===== src/rtl/rv_core_pkg.sv =====
// Core-wide constants and the writeback request type shared by the
// writeback arbiter and its result queue.
package rv_core_pkg;

  localparam int XLEN   = 32;
  localparam int NREG   = 32;
  localparam int ADDR_W = $clog2(NREG);

  typedef struct packed {
    logic [ADDR_W-1:0] addr;
    logic [XLEN-1:0]   data;
  } wb_req_t;

endpackage


===== src/rtl/wb_result_fifo.sv =====
// Small synchronous FIFO of writeback requests; pushes while full and pops
// while empty are ignored so callers may drive push/pop unconditionally.
module wb_result_fifo
  import rv_core_pkg::*;
#(
  parameter int DEPTH = 2
) (
  input  logic    clk,
  input  logic    rst_n,
  input  logic    push,
  input  wb_req_t push_data,
  input  logic    pop,
  output wb_req_t pop_data,
  output logic    full,
  output logic    empty
);

  localparam int PTR_W = (DEPTH > 1) ? $clog2(DEPTH) : 1;

  wb_req_t          mem [DEPTH];
  logic [PTR_W-1:0] wr_ptr;
  logic [PTR_W-1:0] rd_ptr;
  logic [PTR_W:0]   count;
  logic             do_push;
  logic             do_pop;

  assign full     = (count == (PTR_W+1)'(DEPTH));
  assign empty    = (count == '0);
  assign do_push  = push && !full;
  assign do_pop   = pop && !empty;
  assign pop_data = mem[rd_ptr];

  // DEPTH is a power of two, so pointers wrap naturally.
  always_ff @(posedge clk or negedge rst_n) begin
    if (!rst_n) begin
      wr_ptr <= '0;
      rd_ptr <= '0;
      count  <= '0;
    end else begin
      if (do_push) wr_ptr <= wr_ptr + PTR_W'(1);
      if (do_pop)  rd_ptr <= rd_ptr + PTR_W'(1);
      case ({do_push, do_pop})
        2'b10:   count <= count + (PTR_W+1)'(1);
        2'b01:   count <= count - (PTR_W+1)'(1);
        default: count <= count;
      endcase
    end
  end

  // Storage needs no reset: the pointers define which entries are live.
  always_ff @(posedge clk) begin
    if (do_push) mem[wr_ptr] <= push_data;
  end

endmodule


===== src/rtl/reg_writeback_arb.sv =====
// Owns the register file write port: merges pipeline (A) and long-latency (B)
// results, tracks pending long-latency destinations, and bypasses operands.
module reg_writeback_arb
  import rv_core_pkg::*;
#(
  parameter int BQ_DEPTH = 2
) (
  input  logic              CLK,
  input  logic              RST_N,
  input  logic              A_WE,
  input  logic [ADDR_W-1:0] A_ADDR,
  input  logic [XLEN-1:0]   A_DATA,
  input  logic              B_VALID,
  output logic              B_READY,
  input  logic [ADDR_W-1:0] B_ADDR,
  input  logic [XLEN-1:0]   B_DATA,
  input  logic              ISSUE_EN,
  input  logic [ADDR_W-1:0] ISSUE_RD,
  input  logic [ADDR_W-1:0] RS1_ADDR,
  input  logic [ADDR_W-1:0] RS2_ADDR,
  input  logic [XLEN-1:0]   RF_RS1_DATA,
  input  logic [XLEN-1:0]   RF_RS2_DATA,
  output logic [XLEN-1:0]   RS1_DATA,
  output logic [XLEN-1:0]   RS2_DATA,
  output logic              RS1_BUSY,
  output logic              RS2_BUSY,
  output logic              RD_BUSY,
  output logic              WB_WE,
  output logic [ADDR_W-1:0] WB_ADDR,
  output logic [XLEN-1:0]   WB_DATA
);

  // Port B handshake: a result transfers on a rising edge where B_VALID and
  // B_READY are both high; the producer holds B_VALID/B_ADDR/B_DATA stable
  // until then. B_READY depends only on registered queue occupancy.

  wb_req_t         push_req;
  wb_req_t         head;
  logic            fifo_full;
  logic            fifo_empty;
  logic            fifo_push;
  logic            fifo_pop;
  logic [NREG-1:0] sb;
  logic [NREG-1:0] sb_next;

  assign B_READY   = !fifo_full;
  // Results for x0 are acknowledged but never occupy a queue slot.
  assign fifo_push = B_VALID && B_READY && (B_ADDR != '0);
  assign fifo_pop  = !A_WE && !fifo_empty;
  assign push_req  = '{addr: B_ADDR, data: B_DATA};

  wb_result_fifo #(
    .DEPTH (BQ_DEPTH)
  ) u_fifo (
    .clk       (CLK),
    .rst_n     (RST_N),
    .push      (fifo_push),
    .push_data (push_req),
    .pop       (fifo_pop),
    .pop_data  (head),
    .full      (fifo_full),
    .empty     (fifo_empty)
  );

  // Port A has strict priority; the queue head only drains in A-idle cycles.
  always_comb begin
    WB_WE   = 1'b0;
    WB_ADDR = '0;
    WB_DATA = '0;
    if (A_WE) begin
      WB_WE   = 1'b1;
      WB_ADDR = A_ADDR;
      WB_DATA = A_DATA;
    end else if (!fifo_empty) begin
      WB_WE   = 1'b1;
      WB_ADDR = head.addr;
      WB_DATA = head.data;
    end
  end

  // Clear on pop first so a same-edge issue to that register leaves it pending.
  always_comb begin
    sb_next = sb;
    if (fifo_pop) sb_next[head.addr] = 1'b0;
    if (ISSUE_EN) sb_next[ISSUE_RD]  = 1'b1;
    sb_next[0] = 1'b0;
  end

  always_ff @(posedge CLK or negedge RST_N) begin
    if (!RST_N) sb <= '0;
    else        sb <= sb_next;
  end

  assign RS1_BUSY = sb[RS1_ADDR];
  assign RS2_BUSY = sb[RS2_ADDR];
  assign RD_BUSY  = sb[ISSUE_RD];

  assign RS1_DATA = (WB_WE && (WB_ADDR == RS1_ADDR) && (RS1_ADDR != '0)) ? WB_DATA : RF_RS1_DATA;
  assign RS2_DATA = (WB_WE && (WB_ADDR == RS2_ADDR) && (RS2_ADDR != '0)) ? WB_DATA : RF_RS2_DATA;

  // Issuing to a still-pending rd is illegal unless the pending result retires on this edge.
  a_issue_pending: assert property (@(posedge CLK) disable iff (!RST_N)
    !(ISSUE_EN && sb[ISSUE_RD] && !(fifo_pop && (head.addr == ISSUE_RD))));

  a_pipe_write_pending: assert property (@(posedge CLK) disable iff (!RST_N)
    !(A_WE && sb[A_ADDR]));

endmodule


===== config.mk =====
export PLATFORM = asap7
export DESIGN_NAME = reg_writeback_arb
export DESIGN_NICKNAME = d
export VERILOG_FILES = /design/src/rtl/rv_core_pkg.sv /design/src/rtl/wb_result_fifo.sv /design/src/rtl/reg_writeback_arb.sv
export SDC_FILE = /design/constraint.sdc
export NUM_CORES = 1
export LEC_CHECK = 0
export BUFFER_PORTS_ARGS = -buffer_cell BUFx4_ASAP7_75t_R
export CORE_MARGIN = 0.75
export CORE_UTILIZATION = 48
export CORNER = BC
export DETAILED_ROUTE_END_ITERATION = 8
export PLACE_DENSITY = 0.79
export SYNTH_ARGS = -nofsm -noshare
export SYNTH_HDL_FRONTEND = slang
export SYNTH_SLANG_ARGS = --single-unit

===== constraint.sdc =====
# times in ps, capacitances in fF
create_clock -name CLK -period 230 [get_ports CLK]
set_input_delay 23 -clock CLK [delete_from_list [all_inputs] [get_ports CLK]]
set_output_delay 23 -clock CLK [all_outputs]
set_load 1 [all_outputs]

==> out/results.ini, run 1 <==
[logic_synthesis]
synthesis.yosys.warnings = 1
synthDistinctLibCells = 34
ys.flop_type = DFFHQNx1
netlist.area_leader.share = 0.193
synth-async-reset-ratio = 0.321
synthesis.instances = 935
syn-cell-area_sq_um = 112
post_synth_main_area_contributors = DFFHQNx1, DFFASRHQNx1, AO21x1, NAND2x1, AND3x1
yosys.area.top_type = DFFHQNx1
post_synth.cell_area_avg_sq_um = 0.119
synth_seq_area_share = 0.312
synth-seq-cells = 109

[timing]
slew_violations = 0
max_slew_margin = 0.628
final.setup.tns_ps = -7295
maxClockFrequency_mhz = 3120
final_min_period_over_clock_period = 1.40
worst_tran_pin_value_ps = 119
final_hold_slack_ps = 2.65
finalSetupViolCount = 102
final_worst_setup_slack_ps = -91.0
timing_hold_violations_final = 0
rsz_0062_raised_after_global_routing = yes
finClkSkew_ps = 5.05
layout_min_cycle_time_ps = 321

[die]
die-height_um = 16.7
die-area_sq_um = 280
horiz_die_dim_um = 16.7
design.core.area_sq_um = 230
initial_utilization = 0.485
core.rowCount = 56
num_io_pins = 264

[worst_setup_path]
timing.critical_path.arrival_ps = 298
required_ps = 207
worst_setup_path_end_kind = output pin
timing.critical_path.from_type = flop
timing_worst_setup_path_type = flop to output pin
critPathMaxFanout = 6

[drt]
drt_pass1_iterations = 5
drc_errors = 0
ant_nets = 0
drt_first_iter_violations = 310
drt_wl_total_um = 3650
wl_per_cell_um = 2.51
vias_per_cell = 7.58
via_count = 11000

[layout]
antenna_cells_inserted = 0
most-common-layout-cells = BUFx4, AO21x1, NAND2x1
nNetsFinal = 1494
final_layout_size_suffix_gt1_frac = 0.474
nFillCells = 1167
finish.utilization = 0.692
synthToLayoutAreaGrowth_pct = 42.7
layout.cells.most_common = BUFx4

[placed_design]
dpl.hpwl_um = 2750
gpl.final_weighted_congestion = 0.615
io_buffer_count = 263
place_ws_ps = -34.9

[clock_network]
cts.htree.levels = 3
cts_tree = done
max-clock-path-buffers = 2
inserted_clock_buffers = 9
cts_num_sinks = 109
clk_root_buffer_cell = BUFx4
insertion_delay_ps = 53
clkTransAtPathRegs_ps = 26

[grt]
grt_first_pass_wirelength_um = 5270
grt_remaining_overflow = 0
largest_net_degree_at_the_start_of_global_routing = 42
grt_pass1_vias = 9703
groute.usage.overall = 0.149

[power_and_ir_drop]
leakagePower_nw = 100
power.density_nw_per_um2 = 34000
ir_worst_vdd_v = 0.0110
design_power_w = 0.00542

[worst_hold_path]
hold_path.class = input pin to flop

[status]
status = finished, violations left
violations_in_the_final_reports = negative setup slack

[job]
drv.max_cap_violation_count = 0

## timing repair
action                                 CTS  global route
setup buffers                            5            13
pin swaps                               14            66
hold buffers                            75             1
setup endpoints to repair              134           132
resized for setup                       30           151
endpoints found under the hold margin  109             1
gates cloned                             7             5
## per-stage QoR
step	cell area, sq um	instances
2_1_floorplan	113	969
3_3_place_gp	144	1333
3_5_place_dp	144	1333
4_1_cts	154	1436
5_1_grt	159	1453
6_report	159	1453
## report_power, final
part / total (W) / internal, W / switching [W]
logic: 0.00324 / 0.00175 / 0.00149
registers: 0.00169 / 0.00135 / 0.000337
clock network: 0.000496 / 0.000191 / 0.000305
total: 0.00542 / 0.00329 / 0.00213
## layout make-up
cell class	instances	area (sq um)	area share
clock buffer	10	1.36	0.00851
clock inverter	6	1.79	0.0113
inverter	44	1.95	0.0123
multi-input combinational	678	66.6	0.418
sequential	109	34.8	0.219
tap	112	3.27	0.0205
tie	35	1.53	0.00961
timing repair buffer	459	47.9	0.301
## critical path: stages, from the launching register on
cell	delay, ps
DFFASRHQNx1	56
BUFx6f	21
NAND2x1	12
OA21x2	22
AO221x1	19
AND4x2	40
NAND2x2	17
BUFx3	20
AO21x2	17
BUFx4	18
## worst paths after layout
path	from	endpoint	slack, ps	cells after the start
max reg2reg	u_fifo.rd_ptr	sb[17]	5	9
max in group asynchronous	RST_N	sb[19]	189	3
min reg2reg	sb[24]	sb[24]	47	2
max	u_fifo.rd_ptr	RS2_DATA[30]	-91	9
min	B_ADDR[4]	u_fifo.mem[1][36]	3	3
min in group asynchronous	RST_N	u_fifo.count[0]	13	3
## per-layer routing
metal  up-vias  GRT usage  wire [um]
M7           -          0          0
M6           8          0          0
M5          10     0.0446        188
M4         212     0.0571        583
M3        1010      0.274       1660
M2        5740      0.359       1220
M1        4030          -          -
## cell usage after synthesis (all sizes together), types with 2 or more instances
cell / n
OAI22: 3
AO32: 32
NOR2: 85
OR3: 26
AND2: 10
OR5: 2
DFFHQN: 74
AO21: 193
OR2: 3
NAND2: 117
OR4: 2
AND4: 2
DFFASRHQN: 35
AND5: 2
XNOR2: 5
OA21: 11
AO221: 8
AND3: 88
INV: 44
OAI21: 25
AO211: 3
OA211: 45
AOI21: 14
BUF: 103
## registers in the layout (all words and copies together), names as in the netlist
signal         count
u_fifo.mem        74
u_fifo.wr_ptr      1
sb                31
u_fifo.count       2
u_fifo.rd_ptr      1
## kinds of logic after synthesis
group / share of synthesized area
AND/OR/NAND/NOR: 0.271
XOR/XNOR: 0.00719
buffers and inverters: 0.0954
other: 0.000392
AO/OA/AOI/OAI: 0.314
flip-flops: 0.312
(Power assumes the default switching activity.)
==> run 2: changes to the inputs <==
- CORE_UTILIZATION: 48 -> 49
- PLACE_DENSITY: 0.79 -> 0.8
- SYNTH_HIERARCHICAL: default -> 1
- SYNTH_MINIMUM_KEEP_SIZE: default -> 0
==> out/results.ini, run 2 <==
[worst_setup_path]
worst_path_largest_cell_delay_ps = 48  ; -8 ps
path_cells = BUFx6f -> BUFx6f -> NAND2x1 -> OA21x2 -> AO22x2 -> AO22x2 -> OR3x2 -> BUFx6f -> OR3x1 -> OA21x2 -> BUFx4
critPathMaxFanout = 8  ; +2
timing.critical_path.arrival_ps = 314  ; +16 ps
required_ps = 207  ; about the same
reg2regPathDepth = 9  ; unchanged
timing.critical_path.from_type = flop
reg2reg_to = u_fifo/mem[0][11]
timing.critical_path.mode_cell = BUFx6f
worstReg2RegStart = u_fifo/count[1]
timing_worst_setup_path_type = flop to output pin
reg2reg_slack_ps = 1  ; -3 ps
worst_setup_path_end_kind = output pin
worst_path_max_delay_cell = DFFASRHQNx1

[logic_synthesis]
synthesis.yosys.warnings = 33  ; +32
ys.flop_type = DFFHQNx1
post_synth_main_area_contributors = DFFHQNx1, OA21x2, DFFASRHQNx1, NAND2x1, OR3x1
syn-cell-area_sq_um = 113  ; +1.2%
yosys.area.top_type = DFFHQNx1
synthesis.instances = 936  ; +0.11%
synth-async-reset-ratio = 0.321  ; unchanged
yosysMostFrequentCell = OA21x2
netlist.area_leader.share = 0.191  ; -0.00222
synth_seq_area_share = 0.309  ; -0.00359
synthDistinctLibCells = 38  ; +12%
post_synth.cell_area_avg_sq_um = 0.121  ; +1.1%
yosys-top-cells-count = OA21x2, NAND2x1, INVx1
synth-seq-cells = 109  ; unchanged

[clock_network]
cts_num_sinks = 109  ; unchanged
inserted_clock_buffers = 9  ; unchanged
clkTransAtPathRegs_ps = 26  ; about the same
insertion_delay_ps = 53  ; about the same
cts.htree.levels = 3  ; unchanged
max-clock-path-buffers = 2  ; unchanged
clk_root_buffer_cell = BUFx4
cts_tree = done

[timing]
maxClockFrequency_mhz = 2970  ; -4.6%
max_slew_margin = 0.601  ; -0.0264
worst_tran_pin_value_ps = 128  ; +8.44 ps
finClkSkew_ps = 5.70  ; +0.656 ps
timing_hold_violations_final = 0  ; unchanged
finalSetupViolCount = 103  ; +0.98%
final_worst_setup_slack_ps = -107  ; -15.6 ps
slew_violations = 0  ; unchanged
final.setup.tns_ps = -7566  ; -272 ps
rsz_0062_raised_after_global_routing = yes
final_min_period_over_clock_period = 1.46  ; +0.0676
layout_min_cycle_time_ps = 337  ; +15.6 ps

[drt]
m2Wirelength_um = 1260  ; +3.2%
drt_wl_total_um = 3240  ; -11%
ant_nets = 0  ; unchanged
drt_pass1_iterations = 4  ; -1
drc_errors = 0  ; unchanged
route.m3.wl_um = 1420  ; -14%
vias_per_cell = 7.24  ; -4.5%
wl_per_cell_um = 2.22  ; -12%
route.m4.wl_um = 391  ; -33%
drt_first_iter_violations = 211  ; -32%
via_count = 10500  ; -4.2%

[die]
core.rowCount = 55  ; -1.8%
initial_utilization = 0.503  ; +0.0181
die-area_sq_um = 278  ; -0.82%
die-height_um = 16.7  ; -0.41%
horiz_die_dim_um = 16.7  ; -0.41%
design.core.area_sq_um = 225  ; -2.5%
num_io_pins = 264  ; unchanged

[placed_design]
placed_cells = 1342  ; +0.68%
io_buffer_count = 263  ; unchanged
dpl.hpwl_um = 2480  ; -9.7%
gpl.final_weighted_congestion = 0.609  ; -0.99%

[power_and_ir_drop]
power.density_nw_per_um2 = 34800  ; +2.1%
swShare = 0.383  ; -0.0100
seq_power_share = 0.298  ; -0.014
power.share.combinational = 0.623  ; +0.026
power.switching_w = 0.00209  ; -1.9%
p_clk_frac = 0.079  ; -0.012
intPower_w = 0.00337  ; +2.4%
ir_worst_vdd_v = 0.0106  ; -4.0%
leakagePower_nw = 99.1  ; -1.2%

[layout]
antenna_cells_inserted = 0  ; unchanged
nFillCells = 1094  ; -6.3%
most-common-layout-cells = BUFx4, OA21x2, NAND2x1
post_layout_nonfiller_instances = 1457  ; +0.28%
largest_register_ff_count = 74  ; unchanged
synthToLayoutAreaGrowth_pct = 39.1
largest_registers = u_fifo/mem: 74 flops, sb: 31 flops, u_fifo/count: 2 flops
top_register = u_fifo/mem
sequential_cell_area_sq_um = 34.8  ; unchanged
area_used_by_multi_input_combinational_logic_sq_um = 66.8  ; +0.20%
final_layout_size_suffix_gt1_frac = 0.545  ; +0.0714
nNetsFinal = 1500  ; +0.40%
finish.utilization = 0.699  ; +0.00774
layout.cells.most_common = BUFx4

[worst_hold_path]
worst_hold_path.num_cells = 3  ; unchanged
holdCritStartpoint = B_DATA[5]
holdPathEnd = u_fifo/mem[1][5]
hold_path.class = input pin to flop

[status]
violations_in_the_final_reports = negative setup slack
status = finished, violations left

[grt]
grt_remaining_overflow = 0  ; unchanged
grt_first_pass_wirelength_um = 4850  ; -8.1%
largest_net_degree_at_the_start_of_global_routing = 47  ; +12%
grt_pass1_vias = 9257  ; -4.6%
groute.usage.overall = 0.134  ; -0.0146

[job]
drv.max_cap_violation_count = 0  ; unchanged

[run 2: power groups by stage]
stage,Combinational [W],Sequential (W),Clock (W)
after floorplan,0.00237,0.00164,0
after global placement,0.00306,0.00165,0
after detailed placement,0.00308,0.00166,0
after CTS,0.00327,0.00161,0.000428
after global routing,0.00352,0.00165,0.000448
final,0.00340,0.00163,0.000431
[run 2: worst max path at each step]
stage / start / end / slack (ps) / cells past startpoint
finish: u_fifo/rd_ptr / RS2_DATA[14] / -107 / 11
detailed placement: u_fifo/rd_ptr / RS1_DATA[17] / -50 / 11
floorplan: u_fifo/rd_ptr / RS1_DATA[10] / -46 / 11
global placement: u_fifo/rd_ptr / RS1_DATA[17] / -48 / 11
global route: u_fifo/rd_ptr / RS2_DATA[14] / -114 / 12
CTS: u_fifo/rd_ptr / RS1_DATA[31] / -105 / 11
[run 2: routing by layer]
layer / share of wire / vias to the layer above / global-route usage
M2: 0.39 / 5576 / 0.342
M3: 0.44 / 815 / 0.241
M4: 0.12 / 156 / 0.0374
M1: - / 3996 / -
M6: 0 / 2 / 0
M5: 0.051 / 2 / 0.0419
M7: 0 / - / 0
[run 2: cell type report]
cell class | count | share of cell area
clock inverters | 6 | 0.0102
repair buffers | 437 | 0.280
tie cells | 35 | 0.00975
multi-input cells | 658 | 0.425
inverters | 92 | 0.0261
flip-flops and latches | 109 | 0.222
well taps | 110 | 0.0204
clock buffers | 10 | 0.00659
[run 2: kinds of logic (layout without fill, tap and decap cells)]
group	after synthesis	after routing	share of synthesized area
AO/OA/AOI/OAI	351	351	0.334
XOR/XNOR	11	11	0.0158
buffers and inverters	167	545	0.108
flip-flops	109	109	0.309
other	2	35	0.000775
AND/OR/NAND/NOR	296	296	0.233
[run 2: per-stage QoR]
| stage | hold WS [ps] | worst slack (ps) | cell area [sq um] | total power (W) |
|---|---|---|---|---|
| 2_1_floorplan | 6.10 | -45.7 | 115 | 0.00401 |
| 3_3_place_gp | 36.2 | -48.5 | 144 | 0.00471 |
| 3_5_place_dp | 35.3 | -50.4 | 144 | 0.00474 |
| 4_1_cts | 0.00856 | -105 | 154 | 0.00531 |
| 5_1_grt | 0.00996 | -114 | 157 | 0.00561 |
| 6_report | 2.08 | -107 | 157 | 0.00546 |
[run 2: what timing repair did]
action / 4_1_cts / 5_1_grt
endpoints found under the setup margin: 103 / 158
endpoints found under the hold margin: 109 / 22
hold buffers: 55 / 16
pin swaps: 26 / 18
cloned: 2 / 2
resized for setup: 19 / 74
setup buffers: 24 / 0
[run 2: critical path, delay by kind of cell, from the launching register on]
family / cells / cell delay [ps]
and+or+nand+nor: 3 / 63
buffers and inverters: 4 / 72
DFF: 1 / 48
AOI/OAI and AO/OA: 4 / 75
==> run 3: changes to the inputs <==
- ABC_AREA: default -> 1
- CORE_UTILIZATION: 49 -> 61
- PLACE_DENSITY: 0.8 -> 0.89
- clock period: 230 -> 410 ps (I/O delays scaled with it)
==> out/results.ini, run 3 <==
[status]
status = completed

[clock_network]
inserted_clock_buffers = 9  ; unchanged
cts.htree.levels = 3  ; unchanged
cts_num_sinks = 109  ; unchanged
clk_root_buffer_cell = BUFx4
cts_tree = done
clkTransAtPathRegs_ps = 26  ; about the same
max-clock-path-buffers = 2  ; unchanged
insertion_delay_ps = 50  ; -2 ps

[logic_synthesis]
synthesis.instances = 1221  ; +30%
yosysMostFrequentCell = OAI21x1
post_synth.cell_area_avg_sq_um = 0.128  ; +6.2%
synthesis.yosys.warnings = 33  ; unchanged
synth-async-reset-ratio = 0.321  ; unchanged
synth-seq-cells = 109  ; unchanged
syn-cell-area_sq_um = 156  ; +39%
netlist.area_leader.share = 0.148  ; -0.0428
yosys-top-cells-count = OAI21x1, INVx1, NAND3x1
ys.flop_type = DFFHQNx1
synth_seq_area_share = 0.223  ; -0.0859
post_synth_main_area_contributors = OAI21x1, DFFHQNx1, NAND3x1, DFFASRHQNx1, NAND2x2
synthDistinctLibCells = 33  ; -13%
yosys.area.top_type = OAI21x1

[power_and_ir_drop]
design_power_w = 0.00321  ; -41%
power.density_nw_per_um2 = 17700  ; -49%
seq_power_share = 0.271  ; -0.027
intPower_w = 0.00161  ; -52%
leakagePower_nw = 106  ; +7.4%
ir_worst_vdd_v = 0.0134  ; +27%
power.switching_w = 0.00160  ; -24%
p_clk_frac = 0.081  ; +0.002
power.share.combinational = 0.648  ; +0.025
swShare = 0.498  ; +0.115

[drt]
drt_pass1_iterations = 5  ; +1
drt_first_iter_violations = 295  ; +40%
via_count = 11700  ; +11%
drc_errors = 0  ; unchanged
ant_nets = 0  ; unchanged
drt_wl_total_um = 3640  ; +13%
route.m3.wl_um = 1610  ; +13%
route.m4.wl_um = 479  ; +23%
wl_per_cell_um = 2.34  ; +5.3%
m2Wirelength_um = 1360  ; +8.0%
vias_per_cell = 7.49  ; +3.5%

[timing]
finalSetupViolCount = 0  ; -100%
finClkSkew_ps = 3.96  ; -1.74 ps
final_min_period_over_clock_period = 0.998
layout_min_cycle_time_ps = 409
maxClockFrequency_mhz = 2440
timing_hold_violations_final = 0  ; unchanged
worst_tran_pin_value_ps = 291  ; +163 ps
max_slew_margin = 0.0908  ; -0.510
slew_violations = 0  ; unchanged
final_worst_setup_slack_ps = 0.974  ; +108 ps
final.setup.tns_ps = 0  ; +7566 ps

[grt]
grt_remaining_overflow = 0  ; unchanged
grt_pass1_vias = 10600  ; +15%
grt_first_pass_wirelength_um = 5560  ; +15%
largest_net_degree_at_the_start_of_global_routing = 76  ; +62%
groute.usage.overall = 0.142  ; +0.00748

[placed_design]
gpl.final_weighted_congestion = 0.628  ; +3.1%
place_ws_ps = 31.8  ; +82.3 ps
io_buffer_count = 263  ; unchanged
dpl.hpwl_um = 2920  ; +18%
placed_cells = 1533  ; +14%

[layout]
most-common-layout-cells = BUFx4, OAI21x1, INVx1
largest_register_ff_count = 74  ; unchanged
post_layout_nonfiller_instances = 1557  ; +6.9%
final_layout_size_suffix_gt1_frac = 0.313  ; -0.232
synthToLayoutAreaGrowth_pct = 16.3
nNetsFinal = 1592  ; +6.1%
largest_registers = u_fifo/mem: 74 flops, sb: 31 flops, u_fifo/count: 2 flops
nFillCells = 1277  ; +17%
top_register = u_fifo/mem
layout.cells.most_common = BUFx4
antenna_cells_inserted = 0  ; unchanged

[worst_setup_path]
timing.critical_path.from_type = flop
worst_path_largest_cell_delay_ps = 45  ; -2 ps
worst_setup_path_startpoint = u_fifo/rd_ptr
critical_path_buffers_and_inverters = 4  ; unchanged
path_cells = BUFx3 -> NOR2x1 -> AO21x1 -> INVx2 -> NOR3x1 -> NOR2x1 -> XOR2x2 -> NOR2x2 -> BUFx5 -> NAND3x1 -> NAND2x1 -> BUFx4
timing.critical_path.mode_cell = NOR2x1
timing.critical_path.arrival_ps = 368  ; +54 ps
worstReg2RegStart = u_fifo/count[0]
timing_worst_setup_path_type = flop to output pin
cp_top_family = simple AND/OR/NAND/NOR gates
critPathMaxFanout = 32  ; +24
required_ps = 369  ; +162 ps
worst_path_max_delay_cell = DFFASRHQNx1
worst_setup_path_end_kind = output pin

[die]
horiz_die_dim_um = 17.5  ; +5.0%
die-height_um = 17.5  ; +5.0%
initial_utilization = 0.614  ; +0.112
core.rowCount = 59  ; +7.3%
num_io_pins = 264  ; unchanged
die-area_sq_um = 307  ; +10%
design.core.area_sq_um = 255  ; +13%

[worst_hold_path]
hold_path.class = input pin to asynchronous set/reset pin

[job]
drv.max_cap_violation_count = 0  ; unchanged

==> run 3: cell count changes after synthesis, moves of 21 or more <==
| cell | change |
|---|---|
| OR3x1 | -73 |
| INVx1 | +58 |
| NAND3x2 | +31 |
| OAI21x1 | +198 |
| OA21x2 | -147 |
| NAND2x1 | -21 |
| NAND2x2 | +73 |
| BUFx2 | +28 |
| AO21x2 | -23 |
| AO21x1 | +43 |
| NOR2x1 | +37 |
| NAND3x1 | +114 |
| OA211x2 | -46 |
==> run 3: per-stage QoR <==
step / util / hold slack, ps / area (sq um)
6_report: 0.714 / 8.52 / 182
5_1_grt: 0.714 / 4.48 / 182
4_1_cts: 0.712 / 8.90 / 181
2_1_floorplan: - / 24.1 / 158
3_5_place_dp: 0.700 / 42.1 / 178
3_3_place_gp: 0.700 / 41.7 / 178
==> run 3: per-layer routing <==
metal	global-route usage	up-vias
M1	-	4369
M2	0.348	6207
M3	0.257	929
M4	0.0454	162
M5	0.0511	2
M6	0	0
M7	0	-
==> run 3: cell families (layout without fill, tap and decap cells) <==
kind of cell,count (synthesis),count (layout),synth area share
flip-flops,109,109,0.223
AND/OR/NAND/NOR,445,445,0.374
buffers and inverters,275,460,0.121
XOR/XNOR,6,6,0.00615
other,2,35,0.000559
AO/OA/AOI/OAI,384,384,0.276
==> run 3: area by class of cell <==
cell class	instances	area [sq um]	area share
Multi-Input combinational cell	835	103	0.565
Sequential cell	109	34.8	0.192
Timing Repair Buffer	291	29.9	0.165
Inverter	153	6.82	0.0375
Tap cell	118	3.44	0.0189
Clock buffer	11	1.53	0.00842
Tie cell	35	1.53	0.00842
Clock inverter	5	0.962	0.00529
==> run 3: worst reg2reg max path, stage by stage, from the launching register on <==
cell         delay [ps]
DFFASRHQNx1          47
BUFx3                22
INVx3                10
NOR2x1                8
INVx1                11
AND3x1               32
INVx1                14
AOI21x1              15
BUFx6f               47
NAND3x1              55
NAND2x2              12
==> run 3: power by group through the flow <==
| stage | combinational, W | clock [W] | sequential (W) |
|---|---|---|---|
| finish | 0.00208 | 0.000260 | 0.000869 |
| global route | 0.00216 | 0.000270 | 0.000877 |
| detailed placement | 0.00202 | 0 | 0.000898 |
| CTS | 0.00205 | 0.000261 | 0.000867 |
| floorplan | 0.00184 | 0 | 0.000862 |
| global placement | 0.00200 | 0 | 0.000895 |
==> run 3: final timing paths <==
check                                    end  slack (ps)  cells past startpoint
setup / recovery                 RS1_DATA[5]           1                     12
hold / removal                         sb[3]           9                      2
setup reg to reg           u_fifo/mem[0][11]         127                     10
hold reg to reg             u_fifo/mem[0][7]          43                      3
max in group asynchronous      u_fifo/rd_ptr         382                      2
min in group CLK           u_fifo/mem[1][15]          11                      3
==> run 3: timing repair <==
item / 4_1_cts / 5_1_grt
hold buffers: 1 / 0
pin swaps: 0 / 14
endpoints found under the hold margin: 26 / 0
endpoints found under the setup margin: 64 / 61
resized for setup: 0 / 7
setup buffers: 5 / 2
